File: config.mk
export PLATFORM = asap7
export DESIGN_NAME = seq_divider
export DESIGN_NICKNAME = d
export VERILOG_FILES = /design/src/rtl/seq_divider.sv
export SDC_FILE = /design/constraint.sdc
export NUM_CORES = 1
export LEC_CHECK = 0
export ABC_AREA = 1
export BUFFER_PORTS_ARGS = -buffer_cell BUFx2_ASAP7_75t_R
export CAP_MARGIN = 20
export CORE_MARGIN = 1
export CORE_UTILIZATION = 30
export CORNER = BC
export CTS_BUF_LIST = BUFx4_ASAP7_75t_R BUFx8_ASAP7_75t_R
export DETAILED_ROUTE_END_ITERATION = 16
export PLACE_DENSITY = 0.58
export SETUP_SLACK_MARGIN = 2.0
export SKIP_CTS_REPAIR_TIMING = 1
export SLEW_MARGIN = 15
export SYNTH_ARGS = -nofsm -noshare
export SYNTH_HDL_FRONTEND = slang
export SYNTH_SLANG_ARGS = --single-unit
File: constraint.sdc
# times in ps, capacitances in fF
create_clock -name clk -period 240 [get_ports clk]
set_input_delay 24 -clock clk [delete_from_list [all_inputs] [get_ports clk]]
set_output_delay 24 -clock clk [all_outputs]
set_load 1 [all_outputs]
File: src/rtl/seq_divider.sv
// -----------------------------------------------------------------------------
// seq_divider
//
// Sequential unsigned restoring divider. A start pulse captures a
// dividend/divisor pair. The block then produces one quotient bit per clock,
// MSB first. It reports quotient and remainder together with a one-cycle done
// pulse.
//
// Parameters:
//   DIVIDEND_W  dividend / quotient width (>= 2)
//   DIVISOR_W   divisor / remainder width (1 <= DIVISOR_W <= DIVIDEND_W)
//
// Ports:
//   clk          in   single clock, rising edge
//   rst_n        in   asynchronous active-low reset
//   start        in   request, sampled only when not busy
//   dividend     in   unsigned dividend, captured on the accepted start edge
//   divisor      in   unsigned divisor, captured on the accepted start edge
//   busy         out  high while a division is running
//   done         out  one-cycle pulse, results valid
//   quotient     out  result, held until the next accepted start
//   remainder    out  result, held until the next accepted start
//   div_by_zero  out  set with done when the divisor was zero
//
// Optional feature macro: SEQ_DIVIDER_ZERO_CHECK_EN
//   Defined   : a zero divisor skips the iterations and finishes at once,
//               with div_by_zero raised.
//   Undefined : a zero divisor runs the full latency, and div_by_zero is tied 0.
//   In both builds a zero divisor yields an all-ones quotient and
//   remainder = dividend[DIVISOR_W-1:0].
// -----------------------------------------------------------------------------
module seq_divider #(
  parameter int DIVIDEND_W = 8,
  parameter int DIVISOR_W  = 4
) (
  input  logic                  clk,
  input  logic                  rst_n,
  input  logic                  start,
  input  logic [DIVIDEND_W-1:0] dividend,
  input  logic [DIVISOR_W-1:0]  divisor,
  output logic                  busy,
  output logic                  done,
  output logic [DIVIDEND_W-1:0] quotient,
  output logic [DIVISOR_W-1:0]  remainder,
  output logic                  div_by_zero
);

  localparam int               CNT_W    = $clog2(DIVIDEND_W + 1);
  localparam logic [CNT_W-1:0] LAST_CNT = CNT_W'(DIVIDEND_W);

  typedef enum logic [1:0] {IDLE, RUN, DONE} state_t;

  state_t state_reg, state_next;

  // work_reg starts out holding the dividend. Each iteration shifts the
  // dividend out at the top and the new quotient bit in at the bottom. After
  // DIVIDEND_W iterations, work_reg holds the complete quotient.
  logic [DIVIDEND_W-1:0] work_reg;
  logic [DIVISOR_W-1:0]  dvsr_reg;
  logic [DIVISOR_W:0]    rem_reg;
  logic [CNT_W-1:0]      cnt_reg;
  logic [DIVIDEND_W-1:0] quot_reg;
  logic [DIVISOR_W-1:0]  remd_reg;

  logic                  accept;
  logic                  last;
  logic                  zero_req;
  logic [DIVISOR_W:0]    shifted;
  logic                  fits;
  logic [DIVISOR_W:0]    step;

  assign accept = start && (state_reg != RUN);

  // In RUN, the counter reaches DIVIDEND_W after the last iteration. The
  // following edge only registers the results and moves the FSM to DONE.
  assign last = (cnt_reg == LAST_CNT);

  // One restoring step. The partial remainder is always below the divisor
  // before the shift, so one extra bit is enough to hold the shifted value.
  assign shifted = {rem_reg[DIVISOR_W-1:0], work_reg[DIVIDEND_W-1]};
  assign fits    = (shifted >= {1'b0, dvsr_reg});
  assign step    = fits ? (shifted - {1'b0, dvsr_reg}) : shifted;

`ifdef SEQ_DIVIDER_ZERO_CHECK_EN
  assign zero_req = accept && (divisor == '0);
`else
  assign zero_req = 1'b0;
`endif

  always_ff @(posedge clk or negedge rst_n) begin
    if (!rst_n) begin
      state_reg <= IDLE;
    end else begin
      state_reg <= state_next;
    end
  end

  always_comb begin
    state_next = state_reg;
    case (state_reg)
      IDLE, DONE: begin
        if (accept) begin
          state_next = zero_req ? DONE : RUN;
        end else begin
          state_next = IDLE;
        end
      end
      RUN: begin
        if (last) begin
          state_next = DONE;
        end
      end
      default: state_next = IDLE;
    endcase
  end

`ifdef SEQ_DIVIDER_ZERO_CHECK_EN
  logic dbz_reg;
`endif

  always_ff @(posedge clk or negedge rst_n) begin
    if (!rst_n) begin
      work_reg <= '0;
      dvsr_reg <= '0;
      rem_reg  <= '0;
      cnt_reg  <= '0;
      quot_reg <= '0;
      remd_reg <= '0;
`ifdef SEQ_DIVIDER_ZERO_CHECK_EN
      dbz_reg  <= 1'b0;
`endif
    end else if (accept) begin
      work_reg <= dividend;
      dvsr_reg <= divisor;
      rem_reg  <= '0;
      cnt_reg  <= '0;
`ifdef SEQ_DIVIDER_ZERO_CHECK_EN
      // Clears on any accepted start and is set only by the zero shortcut.
      // The shortcut enters DONE directly, so the results load here too.
      dbz_reg <= zero_req;
      if (zero_req) begin
        quot_reg <= '1;
        remd_reg <= dividend[DIVISOR_W-1:0];
      end
`endif
    end else if (state_reg == RUN) begin
      if (last) begin
        quot_reg <= work_reg;
        remd_reg <= rem_reg[DIVISOR_W-1:0];
      end else begin
        rem_reg  <= step;
        work_reg <= {work_reg[DIVIDEND_W-2:0], fits};
        cnt_reg  <= cnt_reg + CNT_W'(1);
      end
    end
  end

  assign busy      = (state_reg == RUN);
  assign done      = (state_reg == DONE);
  assign quotient  = quot_reg;
  assign remainder = remd_reg;

`ifdef SEQ_DIVIDER_ZERO_CHECK_EN
  assign div_by_zero = dbz_reg;
`else
  assign div_by_zero = 1'b0;
`endif

endmodule

After elaboration in Yosys (flattened, before gate mapping)
Index checks and enable logic that the tools add are counted.
{ "totals": {"out_inout_bits": 15, "word_cells": 36, "in_bits": 15, "regBits": 34} }
{ "classes": {"n_lt_le_gt_ge": 1, "muxes": 13, "reduce_logical": 6, "eq_ne": 6, "add_sub_neg": 2, "bitwise": 1} }
{ "op_table": {"columns": ["cell", "count"], "rows": [
  ["$mux W4", 7],
  ["$mux W8", 3],
  ["$ge A5 B4 Y1", 1],
  ["$add A4 B1 Y4 const B", 1],
  ["$eq A4 B4 Y1 const B", 1],
  ["$ne A2 B1 Y1 const B", 2],
  ["$pmux W2 S2", 1],
  ["$sub A4 B4 Y4", 1],
  ["$reduce_and A3 Y1", 1],
  ["$eq A2 B1 Y1 const B", 1],
  ["$eq A2 B2 Y1 const B", 1],
  ["$logic_not A2 Y1", 1],
  ["$mux W2", 1],
  ["$ne A2 B2 Y1 const B", 1],
  ["$reduce_and A2 Y1", 1],
  ["$reduce_bool A2 Y1", 1],
  ["$reduce_or A2 Y1", 1],
  ["$logic_and A1 B1 Y1", 1],
  ["$mux W1", 1],
  ["$not A1 Y1", 1]
]} }

Logic depth before layout (Yosys ltp)
{ "logic_depth": {"word_depth": 5, "depth_mapped": 8, "ltp_nobuf": 8} }

Worst setup path after synthesis
OpenSTA, ideal clock, no wires.
{ "synth_timing": {"path_kind": "reg2reg", "start": "reg state_reg[0]", "end": "reg rem_reg[3]", "setup_slack_ps": 71.9, "path_stages_with_launch": 7, "period_less_slack_ps": 168.1, "required_ps": 224.9, "setup_time_ps": 15.1, "t_arrival_ps": 153.0, "path_buffers": 1, "path_cell_list": "DFFASRHQNx1 NOR2x2 INVx4 AOI21x1 BUFx2 OAI21x1 OAI21x1"} }
{ "synth_via": {"elab_cells_between_ends": 7, "classes_between": "eq/ne: 3; mux: 1; reduce/logical: 3"} }
{ "synth_rtl": {"columns": ["element", "line", "text"], "rows": [
  ["start, declared", "53", "state_t state_reg, state_next;"],
  ["start signal, assigned", "94", "state_reg <= state_next;"],
  ["$eq A2 B1 Y1", null, null],
  ["named net busy", "41", "output logic busy,"],
  ["$reduce_bool A2 Y1 (no line)", null, null],
  ["$reduce_and A2 Y1 (no line)", null, null],
  ["end signal, assigned", "151", "rem_reg <= step;"],
  ["end, declared", "60", "logic [DIVISOR_W:0] rem_reg;"]
]} }
The timed path passes the listed nets, and every way through them passes these cells.
A chain may end at the register's enable or synchronous reset.

Worst setup path after layout
{ "layout_timing": {"start": "reg state_reg[0]", "end": "reg cnt_reg[0]"} }
{ "layout_via": {"elab_chain_cells": 4, "elab_cells_between_ends": 7, "classes_between": "eq/ne: 3; mux: 1; reduce/logical: 3"} }
{ "layout_lines": {"columns": ["element", "line", "text"], "rows": [
  ["$ne A2 B1 Y1", "72", "assign accept = start && (state_reg != RUN);"],
  ["$logic_and A1 B1 Y1", "72", null],
  ["$ne A2 B2 Y1 (no line) or $reduce_bool A2 Y1 (tied branches)", null, null],
  ["$reduce_and A2 Y1 (no line)", null, null],
  ["end signal, assigned", "153", "cnt_reg <= cnt_reg + CNT_W'(1);"],
  ["end, declared", "61", "logic [CNT_W-1:0] cnt_reg;"]
]} }
Parallel ways exist; a longest one is shown, timed or not.

==> impl_metrics.ini <==
[outcome]
outcome = finished, violations left
failed_checks = hold timing

[synth]
netlist_area_um2 = 26.2
ys_seq_area_share_pct = 49.2
synthFlopType = DFFASRHQNx1
yosysMostFrequentCell = DFFASRHQNx1
ys_types = 24
synth.top_cells.by_count = 34 x DFFASRHQNx1, 32 x INVx1, 29 x NOR2x1, 20 x AO21x1, 20 x OAI21x1
synthDominantCellAreaShare_pct = 49.2
async_reset_ff_share_pct = 100
ys_warn_count = 1
synth-seq-cells = 34
syn_avg_cell_area_um2 = 0.142
synth_area_leader_cell = DFFASRHQNx1
syn_inst = 184
synth.area.top_cells = DFFASRHQNx1 49%, NOR2x1 9.7%, OAI21x1 8.9%, AO21x1 6.7%, INVx1 5.3%

[sta]
post-route-min-period_ps = 200
skew_ps = 2.21
layout_worst_path_cycle_share_pct = 83.2
worst_slew_pin_slew_ps = 117
finalSetupViolations = 0
rsz0062_at_grt = no
maxSlewHeadroom_pct = 63.3
drv_slew = 0
holdWs_ps = -2.38
hold_violations = 3
tns_ps = 0
max_freq_ghz = 5.01

[drt]
via_count = 1704
vias_per_cell = 5.15
drt_iter0_markers = 46
wl_um = 437
drc = 0
antenna_left = 0
dr.pass1.iters = 3
wl_per_cell_um = 1.32

[global_routing]
overflow = 0
track_usage_pct = 4.61
grt_pass1_wl_um = 738
grt_pass1_vias = 1574
grt_max_degree = 35

[worst_setup_path]
setup.worst_path.end_class = flop
worstRegToRegCells = 7
critPathKind = flop to flop
required_ps = 277
path_max_fanout = 9
worstSetupStartpointType = flop
critPathArrivalTime_ps = 237

[floorplanning]
coreArea_um2 = 85.3
rows = 34
die_h_um = 11.3
io_pins = 30
fp.dieW_um = 11.3
die-area_um2 = 129
initial_core_util_pct = 30.7

[power_and_ir_drop]
vdd_drop_max_uv = 6590
power.leakage_nw = 14.1
p_per_area_nw_per_um2 = 40100
finalPower_w = 0.00134

[clock_network]
cts_tree = done
clk_pin_slew_ps = 16
clock-root-buffer = BUFx4
numCtsBuffers = 5
insertion_delay_ps = 41
cts_htree_levels = 2
cts.sinks = 34
clk_path_buf_depth = 2

[placed_design]
gp_congestion = 0.511
post-place-cells = 311
dpl.hpwl_um = 341
port_buffers = 28

[layout]
drive_above_1_share_pct = 25.5
nNetsFinal = 278
area_growth_pct = 27.0
final_cells = 331
antenna_cells = 0
fin_util_pct = 39.1
fill_cells = 427

[min_path]
hold_path_class = primary input to asynchronous set/reset pin

[job]
drv_cap = 0
-- where the power goes --
group	internal (W)	total [W]	switching [W]
Sequential	0.000363	0.000461	0.0000976
Clock	0.0000795	0.000150	0.0000710
Combinational	0.000323	0.000725	0.000402
Total	0.000766	0.00134	0.000570
-- cells by family after synthesis --
| group | share of synthesized area (%) |
|---|---|
| buffers and inverters | 7.84 |
| other | 0.334 |
| and+or+nand+nor | 16.4 |
| adders and majority gates | 0.779 |
| DFF | 49.2 |
| xor gates and xnor gates | 2.45 |
| AOI/OAI and AO/OA | 23.0 |
-- path summary, 6_finish.rpt --
check                           slack, ps           end    startpoint
min in group clk                        6   dvsr_reg[2]    divisor[2]
worst min register to register         38   work_reg[3]   work_reg[3]
worst min-delay path                   -2   quotient[3]         rst_n
max in group asynchronous             214  state_reg[0]         rst_n
worst max register to register         40    cnt_reg[0]  state_reg[0]
worst max-delay path                   40    cnt_reg[0]  state_reg[0]
-- cells in the final DEF (no fill, tap or decap), types with 5 or more instances in the layout --
cell and instances:
OAI21x1 20, AOI22x1 7, AO21x1 20, AOI21x1 5, NAND2x1 9, DFFASRHQNx1 34
TIEHIx1 34, BUFx2 40, INVx1 32, BUFx4 6, NOR2x1 29
-- cell type report --
| class | count | area (um^2) | share of cell area [%] |
|---|---|---|---|
| Sequential cell | 34 | 12.9 | 38.7 |
| Tap cell | 68 | 1.98 | 5.95 |
| Timing Repair Buffer | 43 | 3.18 | 9.54 |
| Multi-Input combinational cell | 107 | 11.2 | 33.6 |
| Clock buffer | 7 | 0.787 | 2.36 |
| Inverter | 36 | 1.69 | 5.08 |
| Tie cell | 35 | 1.53 | 4.60 |
| Clock inverter | 1 | 0.0583 | 0.175 |
-- through the flow --
stage	area [um^2]	hold slack, ps	worst slack, ps
floorplan	27.7	7.10	71.9
global placement	31.6	38.2	47.9
detailed placement	31.6	38.2	44.9
CTS	32.4	-6.09	42.2
global route	33.3	3.56	32.5
finish	33.3	-2.38	40.3
-- routing by layer --
| metal | wire [um] | global-route usage, % | vias to the layer above |
|---|---|---|---|
| M1 | - | - | 695 |
| M7 | 0 | 0 | - |
| M2 | 195 | 11.5 | 940 |
| M5 | 11 | 1.53 | 0 |
| M3 | 192 | 7.60 | 53 |
| M4 | 39 | 2.25 | 16 |
| M6 | 0 | 0 | 0 |
-- worst max-delay path, stage by stage, from the launching register on --
cell	delay, ps
DFFASRHQNx1	54
NOR2x2	20
INVx4	9
AOI21x1	32
NOR2x2	33
INVx4	17
NOR2x1	9
AO21x1	17
(Power assumes the default switching activity.)
